File: config.mk
export PLATFORM = ihp-sg13g2
export DESIGN_NAME = cdb_arbiter
export DESIGN_NICKNAME = d
export VERILOG_FILES = /design/src/rtl/cdb_arbiter_pkg.sv /design/src/rtl/cdb_arbiter_rr_picker.sv /design/src/rtl/cdb_arbiter.sv
export SDC_FILE = /design/constraint.sdc
export NUM_CORES = 1
export LEC_CHECK = 0
export ABC_AREA = 1
export BUFFER_PORTS_ARGS = -buffer_cell sg13g2_buf_2
export CAP_MARGIN = 20
export CORE_UTILIZATION = 25
export DETAILED_ROUTE_END_ITERATION = 10
export GPL_ROUTABILITY_DRIVEN = 1
export PLACE_DENSITY_LB_ADDON = 0.05
export SLEW_MARGIN = 20
export SYNTH_ARGS = -nofsm -noshare
export SYNTH_HDL_FRONTEND = slang
export SYNTH_HIERARCHICAL = 1
export SYNTH_SLANG_ARGS = --single-unit
File: constraint.sdc
create_clock -name clk -period 1.5 [get_ports clk]
set_input_delay 0.15 -clock clk [delete_from_list [all_inputs] [get_ports clk]]
set_output_delay 0.15 -clock clk [all_outputs]
set_load 0.1 [all_outputs]
File: src/rtl/cdb_arbiter_pkg.sv
// ============================================================================
//  Module : cdb_arbiter_pkg
//  Brief  : Shared sizes, tag constants and requester names for the CDB arbiter.
//  Rev    : 1.0  initial release
// ============================================================================
`default_nettype none

package cdb_arbiter_pkg;

    localparam int CDB_N_REQ   = 4;
    localparam int CDB_DATA_W  = 32;
    localparam int CDB_LABEL_W = 4;

    // Tag value meaning "no producer"; such a request is never granted.
    localparam logic [CDB_LABEL_W-1:0] LABEL_NONE = '0;

    typedef enum int {
        CDB_ALU = 0,
        CDB_MUL = 1,
        CDB_DIV = 2,
        CDB_LS  = 3
    } cdb_unit_e;

endpackage : cdb_arbiter_pkg

`default_nettype wire

File: src/rtl/cdb_arbiter_rr_picker.sv
// ============================================================================
//  Module : rr_picker
//  Brief  : Combinational rotating priority encoder (search starts at i_ptr).
//  Rev    : 1.0  initial release
// ============================================================================
`default_nettype none

module rr_picker #(
    parameter int N     = 4,
    parameter int PTR_W = 2
) (
    input  logic [N-1:0]     i_eligible,
    input  logic [PTR_W-1:0] i_ptr,
    output logic [N-1:0]     o_grant,
    output logic [PTR_W-1:0] o_grant_idx,
    output logic             o_grant_valid
);

    always_comb begin : p_pick
        int idx;
        idx           = 0;
        o_grant       = '0;
        o_grant_idx   = '0;
        o_grant_valid = 1'b0;
        for (int k = 0; k < N; k++) begin
            idx = int'(i_ptr) + k;
            if (idx >= N) begin
                idx = idx - N;
            end
            if (!o_grant_valid && i_eligible[idx]) begin
                o_grant[idx]  = 1'b1;
                o_grant_idx   = PTR_W'(idx);
                o_grant_valid = 1'b1;
            end
        end
    end

endmodule : rr_picker

`default_nettype wire

File: src/rtl/cdb_arbiter.sv
// ============================================================================
//  Module : cdb_arbiter
//  Brief  : Registered round-robin Common Data Bus arbiter; optional stall
//           counter enabled by defining CDB_STATS_EN.
//  Rev    : 1.0  initial release
// ============================================================================
`default_nettype none

module cdb_arbiter
    import cdb_arbiter_pkg::*;
#(
    parameter int N_REQ   = CDB_N_REQ,
    parameter int DATA_W  = CDB_DATA_W,
    parameter int LABEL_W = CDB_LABEL_W
) (
    input  logic                     clk,
    input  logic                     RST,
    input  logic [N_REQ-1:0]         require,
    input  logic [N_REQ*DATA_W-1:0]  dataIn,
    input  logic [N_REQ*LABEL_W-1:0] labelIn,
    output logic [N_REQ-1:0]         requireAC,
    output logic                     BCEN,
    output logic [DATA_W-1:0]        BCdata,
    output logic [LABEL_W-1:0]       BClabel
`ifdef CDB_STATS_EN
    ,
    output logic [15:0]              stallCnt
`endif
);

    localparam int c_PTR_W = (N_REQ > 1) ? $clog2(N_REQ) : 1;
    localparam logic [c_PTR_W-1:0] c_LAST_IDX = c_PTR_W'(N_REQ - 1);

    logic [c_PTR_W-1:0] r_ptr;
    logic               r_bc_en;
    logic [DATA_W-1:0]  r_bc_data;
    logic [LABEL_W-1:0] r_bc_label;

    logic [N_REQ-1:0]   w_eligible;
    logic [N_REQ-1:0]   w_grant;
    logic [c_PTR_W-1:0] w_grant_idx;
    logic               w_grant_valid;
    logic [c_PTR_W-1:0] w_ptr_next;
    logic [DATA_W-1:0]  w_data  [N_REQ];
    logic [LABEL_W-1:0] w_label [N_REQ];

    for (genvar i = 0; i < N_REQ; i++) begin : g_unpack
        assign w_data[i]     = dataIn[i*DATA_W +: DATA_W];
        assign w_label[i]    = labelIn[i*LABEL_W +: LABEL_W];
        assign w_eligible[i] = require[i] && (w_label[i] != LABEL_W'(LABEL_NONE));
    end

    rr_picker #(
        .N     (N_REQ),
        .PTR_W (c_PTR_W)
    ) u_picker (
        .i_eligible    (w_eligible),
        .i_ptr         (r_ptr),
        .o_grant       (w_grant),
        .o_grant_idx   (w_grant_idx),
        .o_grant_valid (w_grant_valid)
    );

    // Grant is suppressed while reset is held so no unit retires a result that is never broadcast.
    assign requireAC  = RST ? '0 : w_grant;
    assign w_ptr_next = (w_grant_idx == c_LAST_IDX) ? '0 : w_grant_idx + 1'b1;

    always_ff @(posedge clk or posedge RST) begin
        if (RST) begin
            r_ptr      <= '0;
            r_bc_en    <= 1'b0;
            r_bc_data  <= '0;
            r_bc_label <= '0;
        end else if (w_grant_valid) begin
            r_ptr      <= w_ptr_next;
            r_bc_en    <= 1'b1;
            r_bc_data  <= w_data[w_grant_idx];
            r_bc_label <= w_label[w_grant_idx];
        end else begin
            r_bc_en    <= 1'b0;
        end
    end

    assign BCEN    = r_bc_en;
    assign BCdata  = r_bc_data;
    assign BClabel = r_bc_label;

`ifdef CDB_STATS_EN
    logic        w_any_stall;
    logic [15:0] r_stall_cnt;

    assign w_any_stall = |(w_eligible & ~w_grant);

    always_ff @(posedge clk or posedge RST) begin
        if (RST) begin
            r_stall_cnt <= '0;
        end else if (w_any_stall && (r_stall_cnt != 16'hFFFF)) begin
            r_stall_cnt <= r_stall_cnt + 16'd1;
        end
    end

    assign stallCnt = r_stall_cnt;
`else
    // Statistics disabled: no stall counter is built.
`endif

endmodule : cdb_arbiter

`default_nettype wire

==> results.toml, run 1 <==
[global_route]
grt_overflow = 0
antenna_found_initial = 0
grt_max_degree = 9
grt_pass1_wl_um = 33900
grt_pass1_vias = 4880
grt_use_total = 0.0663

[yosys]
yosysWarnings = 4
synth_top_area_frac = 0.242
synthDistinctLibCells = 19
synth.avg_cell_area_um2 = 12.0
synth_nets = 810
syn_inst = 660
yosys.area.top_type = "dfrbpq_1"
yosysSeqAreaShare = 0.242
netlist_area_um2 = 7910
synth_area_leaders = "dfrbpq_1 (24%), nand2_2 (19%), nand2_1 (15%)"
synth_seq_cells = 39

[flow_run]
drv_cap = 0

[critical_path]
critical_path.startpoint = "r_ptr[0]$_DFFE_PP0P_"
r2r_cells = 18
cp_data_arrival_time_ns = 1.63
endpoint_kind = "register"
r2r_start = "r_ptr[0]$_DFFE_PP0P_"
crit_fanout = 8
endpoint = "BCdata[8]$_DFFE_PP0P_"
setup.worst_path.start_class = "register"
critPathRequiredTime_ns = 1.56
worstReg2RegEnd = "BCdata[8]$_DFFE_PP0P_"
crit_type = "reg -> reg"
r2r_slack_ns = -0.07

[timing]
min_period_ns = 1.57
final-hold-violation-count = 0
fin_ws_ns = -0.0707
fin_skew_ns = 0.00425
fin_hold_ws_ns = 0.293
fmax_ghz = 0.637
fin_crit_sh = 1.05
setup-violations-final = 40
relSlewSlack = 0.904
drv_slew = 0
fanout_violations = 0
setup_tns_ns = -2.16
worstMarginPinSlew_ns = 0.241
rsz0062_at_grt = "yes"

[floorplan]
die_x_um = 213
n_tap_cell = 0
ioPinCount = 191
initial_utilization = 0.256
die_h_um = 213
coreArea_um2 = 30900
fp-row-count = 46
die_area_um2 = 45300

[placement]
io_buffers = 190
gp_congestion = 0.565
dp_hpwl_um = 19700

[drt]
drc_errors = 0
vias = 4555
routed_wirelength_um = 23000
wl_per_cell_um = 24.0
via_per_inst = 4.75
antenna_left = 0
drt_pre_antenna_iters = 6
drt_iter0_drc = 158

[worst_hold_path]
whs_path_depth = 7
hold_path.class = "in -> reg"

[clock_tree]
cts_buffer_depth = 2
h-tree-depth = 3
clkTransAtPathRegs_ns = 0.03
root_buffer = "buf_8"
cts_tree = "done"
cts_buffers = 9
clkLatencyLatePin_ns = 0.17
tritoncts_num_sinks = 39

[layout]
diodes = 0
drive_above_1_share = 0.540
final_cell_mix = "buf_2 (208), nand2_2 (160), nand2_1 (136)"
syn_to_final_growth_pct = 43.7
num-nets-final = 1104
final_common_cell = "buf_2"

[run_status]
failed_checks = "setup timing"
outcome = "complete, but fails checks"
registers in the layout (all words and copies together), names as in the netlist:
signal	count
r_ptr	2
BCdata	32
BClabel	4
BCEN	1
per-layer routing:
metal / vias to the layer above / wire (um) / global-route usage / part of all wire
Metal4: 0 / 121 / 0 / 0.0053
Metal2: 1955 / 13100 / 0.167 / 0.57
Metal3: 31 / 9830 / 0.105 / 0.43
Metal5: - / 0 / 0 / 0
Metal1: 2569 / - / - / -
how the worst min path moves through the flow:
stage	endpoint	from
after floorplan	r_ptr[1]$_DFFE_PP0P_	r_ptr[1]$_DFFE_PP0P_
after global placement	BCdata[22]$_DFFE_PP0P_	BCdata[22]$_DFFE_PP0P_
after detailed placement	BCdata[22]$_DFFE_PP0P_	BCdata[22]$_DFFE_PP0P_
after CTS	BCdata[14]$_DFFE_PP0P_	dataIn[14]
after global routing	BCdata[9]$_DFFE_PP0P_	dataIn[73]
final	BCdata[13]$_DFFE_PP0P_	dataIn[45]
area by class of cell:
cell class / instances / area (um^2)
clock buffer: 14 / 249
clock inverter: 1 / 5.44
fill: 2140 / 19500
inverter: 94 / 548
multi-input combinational: 495 / 4760
sequential: 39 / 1910
timing repair buffer: 315 / 3900
critical path, cell delays in order, from the launching register on:
cell      delay (ns)
dfrbpq_2        0.24
inv_8           0.06
buf_8           0.07
nand2_2         0.03
nand2_2         0.07
buf_1           0.08
nand2_1         0.05
nand2_2         0.07
nand3_1         0.07
nand3_1         0.15
buf_2           0.14
buf_16          0.10
buf_8           0.09
nor2_2          0.06
nor2b_2         0.03
nand2_2         0.03
nand2_2         0.05
nand2_2         0.03
nand2_2         0.03
kinds of logic after synthesis:
logic type	share of synthesized area
XOR/XNOR	0.00184
flip-flops	0.242
buffers and inverters	0.182
AND/OR/NAND/NOR	0.566
AO/OA/AOI/OAI	0.00803
repair_timing:
action / 4_1_cts / 5_1_grt
gates resized for setup: 41 / 47
setup buffers: 6 / 13
hold buffers: 0 / 0
pin swaps: 21 / 50
setup endpoints to repair: 40 / 42
Yosys cell counts:
library cell / number
nand2_1: 161
nand2_2: 135
inv_1: 88
nand3_1: 52
dfrbpq_1: 39
nand2b_1: 36
nor2_2: 30
nor2b_2: 26
nor2_1: 23
buf_8: 14
nor2b_1: 14
buf_16: 11
nor3_1: 10
a21oi_1: 7
buf_4: 4
buf_1: 3
inv_2: 3
inv_4: 3
xnor2_1: 1
through the flow:
step / instances / area [um^2] / utilization / setup slack, ns
5_1_grt: 958 / 11400 / 0.368 / -0.206
2_1_floorplan: 660 / 7990 / - / 0.00339
4_1_cts: 945 / 10900 / 0.353 / -0.0710
3_3_place_gp: 924 / 10300 / 0.334 / -0.315
6_report: 958 / 11400 / 0.368 / -0.0707
3_5_place_dp: 924 / 10300 / 0.334 / -0.346
Power of run 1 is not shown: default switching activity piles up to over one toggle a cycle in this logic, so the estimate is an artifact.
==> run 2, diff against run 1 <==
- PLACE_DENSITY: default -> 0.5
- PLACE_DENSITY_LB_ADDON: 0.05 -> default
==> run 2 against run 1 <==
  * The run still ends with setup timing unresolved
  * First-iteration DRC count decreased by 16%
  * Register-to-register slack got worse by 0.04 ns
  * Critical path depth unchanged
  * Sequential share of layout area decreased by 1.1 points
  * Clock-buffer cell count unchanged
  * Clock skew decreased by 0.00098 ns
  * Wire length about the same
  * Via count increased by 1.7%
  * Critical endpoint is now BCdata[25]$_DFFE_PP0P_
  * Highest routed layer unchanged
==> results.toml, run 2 (synthesis results as in run 1) <==
[clock_tree]
h-tree-depth = 3
cts_tree = "done"
root_buffer = "buf_8"
clkLatencyLatePin_ns = 0.17
cts_buffers = 9
hold_buffers = 0
cts_buffer_depth = 2
tritoncts_num_sinks = 39
clkTransAtPathRegs_ns = 0.03

[global_route]
grt_use_total = 0.0638
grt_overflow = 0
grt_pass1_vias = 4990
grt_pass1_wl_um = 32800
grt_max_degree = 9
antenna_found_initial = 0

[critical_path]
r2r_cells = 18
setup.worst_path.start_class = "register"
critPathRequiredTime_ns = 1.56
endpoint_kind = "register"
crit_type = "reg -> reg"
cp_data_arrival_time_ns = 1.67
crit_fanout = 6

[timing]
final-hold-violation-count = 0
rsz0062_at_grt = "yes"
fin_ws_ns = -0.116
fanout_violations = 0
fin_skew_ns = 0.00327
min_period_ns = 1.62
fin_crit_sh = 1.08
setup-violations-final = 40
fmax_ghz = 0.619
drv_slew = 0
worstMarginPinSlew_ns = 0.248
relSlewSlack = 0.901

[run_status]
outcome = "complete, but fails checks"
failed_checks = "setup timing"

[layout]
final_common_cell = "buf_2"
largest_register_ff_count = 32
diodes = 0
drive_above_1_share = 0.560
n_fill_cell = 2044
postLayoutCellArea_um2 = 12200
syn_to_final_growth_pct = 53.8
post-route-util = 0.394
num-nets-final = 1125
instances_no_fill = 979
final_cell_mix = "buf_2 (202), nand2_2 (179), nand2_1 (117)"

[floorplan]
coreArea_um2 = 30900
die_x_um = 213
initial_utilization = 0.256
n_tap_cell = 0
fp-row-count = 46
ioPinCount = 191
die_area_um2 = 45300
die_h_um = 213

[placement]
io_buffers = 190
placed_area_um2 = 10400
gp_congestion = 0.544
dp.cells = 945
dp_hpwl_um = 18900

[drt]
drt_iter0_drc = 133
vias = 4633
drc_errors = 0
routed_wirelength_um = 23000
via_per_inst = 4.73
wl_per_cell_um = 23.5
antenna_left = 0
drt_pre_antenna_iters = 6

[worst_hold_path]
hold_path.class = "reg -> reg"
whs_path_depth = 2

[flow_run]
drv_cap = 0
run 2: timing repair:
| item | CTS | global route |
|---|---|---|
| gates resized for setup | 74 | 77 |
| pin swaps | 52 | 65 |
| setup endpoints to repair | 40 | 41 |
| setup buffers | 14 | 6 |
| endpoints found under the hold margin | 0 | 0 |
run 2: path summary, 6_finish.rpt:
| check | end | startpoint | slack [ns] |
|---|---|---|---|
| max | BCdata[25]$_DFFE_PP0P_ | r_ptr[0]$_DFFE_PP0P_ | -0.12 |
| min | BCdata[20]$_DFFE_PP0P_ | BCdata[20]$_DFFE_PP0P_ | 0.29 |
| max reg2reg | BCdata[25]$_DFFE_PP0P_ | r_ptr[0]$_DFFE_PP0P_ | -0.12 |
| min reg2reg | BCdata[20]$_DFFE_PP0P_ | BCdata[20]$_DFFE_PP0P_ | 0.29 |
| max in group asynchronous | BCdata[9]$_DFFE_PP0P_ | RST | 0.74 |
| min in group asynchronous | BCdata[26]$_DFFE_PP0P_ | RST | 0.42 |
run 2: layout make-up:
cell class                      count  area (um^2)  area share
Multi-Input combinational cell    495         4860       0.399
Timing Repair Buffer              336         4570       0.376
Sequential cell                    39         1910       0.157
Inverter                           94          568      0.0467
Clock buffer                       14          249      0.0204
Clock inverter                      1         5.44    0.000447
run 2: per-stage QoR:
| stage | hold WS (ns) | setup WS, ns | setup TNS, ns |
|---|---|---|---|
| after global placement | 0.286 | -0.180 | -5.60 |
| after CTS | 0.278 | -0.0697 | -1.01 |
| after floorplan | 0.326 | 0.00339 | 0 |
| after detailed placement | 0.286 | -0.215 | -6.16 |
| after global routing | 0.298 | -0.187 | -6.41 |
| final | 0.292 | -0.116 | -3.44 |
run 2: critical path: stages (launching register included):
cell and delay, ns:
dfrbpq_2 0.23, inv_4 0.05, buf_8 0.08, nand2_2 0.03
nand2_2 0.07, buf_1 0.09, nand2_2 0.04, nand2_2 0.08
nand3_1 0.07, nand3_1 0.10, buf_4 0.12, buf_16 0.09
buf_16 0.09, buf_16 0.07, nand2_1 0.03, nand3_1 0.10
nand2_2 0.06, nand2_2 0.05, nand2_2 0.03
run 2: layer usage:
layer,vias up,global-route usage,wire (um)
Metal1,2611,-,-
Metal2,1989,0.147,12100
Metal3,33,0.110,10500
Metal4,0,0.00243,344
Metal5,-,0,0
Power of run 2 is left out for the same reason.
==> run 3, diff against run 2 <==
- ABC_AREA: 1 -> default
- CORE_ASPECT_RATIO: default -> 0.7
- PLACE_DENSITY: 0.5 -> 0.56
==> run 3 against run 2 <==
  * The run now ends clean
  * Hold slack worse by 0.024 ns
  * Via count decreased by 37%
  * Cell count down 46%
  * Fmax increased by 13%
  * Cell area is 40% lower
  * Die area fell by 29%
  * Clock skew is 0.0014 ns higher
  * Global-route usage about the same
  * Wire length fell by 30%
  * Worst setup slack better by 0.19 ns
==> results.toml, run 3 <==
[run_status]
outcome = "completed"

[global_route]
grt_pass1_wl_um = 22900
grt_pass1_vias = 3267
antenna_found_initial = 0
grt_max_degree = 9
grt_overflow = 0
grt_use_total = 0.0638

[clock_tree]
cts_buffers = 9
clkLatencyLatePin_ns = 0.17
cts_tree = "done"
clkTransAtPathRegs_ns = 0.03
root_buffer = "buf_8"
h-tree-depth = 3
tritoncts_num_sinks = 39
hold_buffers = 0
cts_buffer_depth = 2

[critical_path]
setup.worst_path.start_class = "register"
worstPathCellList = "inv_4, mux2_1, a221oi_1, buf_2, buf_2, buf_2, mux2_1, a22oi_1, o21ai_1"
slowest_delay_ns = 0.21
endpoint_kind = "register"
cp_data_arrival_time_ns = 1.47
cpMostUsedCell = "buf_2"
cpMaxStageDelayCell = "dfrbpq_1"
critPathRequiredTime_ns = 1.55
crit_type = "reg -> reg"
crit_fanout = 5
critPathBufInv = 4
path_delay_family = "buffers and inverters"

[yosys]
yosys.area.top_type = "dfrbpq_1"
synth_nets = 440
synthDistinctLibCells = 25
netlist_area_um2 = 5190
synth_area_leaders = "dfrbpq_1 (37%), mux2_1 (26%), a22oi_1 (7.7%)"
synth_ff_type = "dfrbpq_1"
yosysWarnings = 4
syn_inst = 290
yosysSeqAreaShare = 0.369
synth_seq_cells = 39
synth.avg_cell_area_um2 = 17.9
synth_top_area_frac = 0.369
synth_common_cells = "mux2_1 (73), dfrbpq_1 (39), inv_1 (39), o21ai_1 (39), a22oi_1 (37)"
synth.most_common_cell = "mux2_1"

[drt]
via_per_inst = 5.48
drt_iter0_drc = 113
top_layer_used = "Metal4"
antenna_left = 0
wl_per_cell_um = 30.3
wl_metal4_um = 157
wl_metal2_um = 7280
vias = 2902
drc_errors = 0
wl_metal3_um = 8620
routed_wirelength_um = 16100
drt_pre_antenna_iters = 4

[layout]
drive_above_1_share = 0.445
final_cell_mix = "buf_2 (200), mux2_1 (73), inv_1 (40)"
final_common_cell = "buf_2"
post-route-util = 0.365
syn_to_final_growth_pct = 41.7
num-nets-final = 681
largest_register_ff_count = 32
n_fill_cell = 1312
diodes = 0
postLayoutCellArea_um2 = 7350

[floorplan]
die_h_um = 155
die_area_um2 = 32200
n_tap_cell = 0
coreArea_um2 = 20100
ioPinCount = 191
initial_utilization = 0.258
die_x_um = 207
fp-row-count = 31

[timing]
drv_slew = 0
setup-violations-final = 0
fin_ws_ns = 0.0747
final-hold-violation-count = 0
fin_skew_ns = 0.00471
worstMarginPinSlew_ns = 0.252
fin_hold_ws_ns = 0.268
fmax_ghz = 0.702
min_period_ns = 1.43
relSlewSlack = 0.900
fin_crit_sh = 0.950
fanout_violations = 0

[power]
finalPower_mw = 6.38
ir_drop_uv = 12700
p_per_area_nw_per_um2 = 868
leakage_nw = 851

[placement]
dp_slack_ns = -0.146
io_buffers = 190
gp_congestion = 0.609
placed_area_um2 = 7060
dp_hpwl_um = 13800

[worst_hold_path]
hold_path.class = "in -> reg"

[flow_run]
drv_cap = 0
[run 3: cell types whose count changed after synthesis, sizes merged, moves of 39 or more]
cell,change
o21ai,+39
inv,-52
mux2,+73
nor2,-50
nand3,-51
nand2,-292
[run 3: cell type report]
type                            instances  area, um^2  share of cell area
Timing Repair Buffer                  251        2490               0.338
Sequential cell                        39        1910               0.260
Clock inverter                          1        5.44            0.000741
Clock buffer                            9         212              0.0289
Inverter                               42         241              0.0328
Multi-Input combinational cell        188        2490               0.339
[run 3: cells by family after synthesis]
kind of cell	Yosys count	share of synthesized area
compound gates	88	0.171
xor+xnor	1	0.00280
buf+inv	63	0.156
flops	39	0.369
mux	73	0.255
simple gates	26	0.0462
[run 3: path summary, 6_finish.rpt]
kind                                        startpoint                      to  slack (ns)  cells after the start
worst max-delay path              r_ptr[1]$_DFFE_PP0P_  BCdata[26]$_DFFE_PP0P_        0.07                      9
worst min-delay path                        dataIn[40]   BCdata[8]$_DFFE_PP0P_        0.27                      4
worst max register to register    r_ptr[1]$_DFFE_PP0P_  BCdata[26]$_DFFE_PP0P_        0.07                      9
worst min register to register  BCdata[13]$_DFFE_PP0P_  BCdata[13]$_DFFE_PP0P_        0.29                      2
max in group asynchronous                          RST   BCdata[4]$_DFFE_PP0P_        0.80                      3
min in group asynchronous                          RST          BCEN$_DFF_PP0_        0.38                      2
[run 3: routing by layer]
| metal | up-vias | GRT usage |
|---|---|---|
| Metal2 | 1319 | 0.130 |
| Metal5 | - | 0 |
| Metal3 | 34 | 0.124 |
| Metal1 | 1549 | - |
| Metal4 | 0 | 0 |
[run 3: through the flow]
stage	setup TNS [ns]	std cells
6_report	0	530
5_1_grt	-0.00158	530
4_1_cts	0	526
3_5_place_dp	-3.46	516
3_3_place_gp	-2.54	516
2_1_floorplan	0	290
[run 3: where the power goes]
part | internal (mW) | switching [mW] | total [mW]
registers | 1.96 | 0.139 | 2.10
logic | 1.24 | 2.29 | 3.54
clock network | 0.442 | 0.294 | 0.737
[run 3: repair_timing]
action,in CTS,in global routing
endpoints found under the setup margin,0,38
resized for setup,0,4
setup buffers,0,4
[run 3: worst register-to-register path, delay by kind of cell (launching register included)]
kind,cells,stage delay (ns)
AOI/OAI and AO/OA,3,0.31
buffers and inverters,4,0.44
DFF,1,0.21
muxes,2,0.35
(Power assumes the default switching activity.)
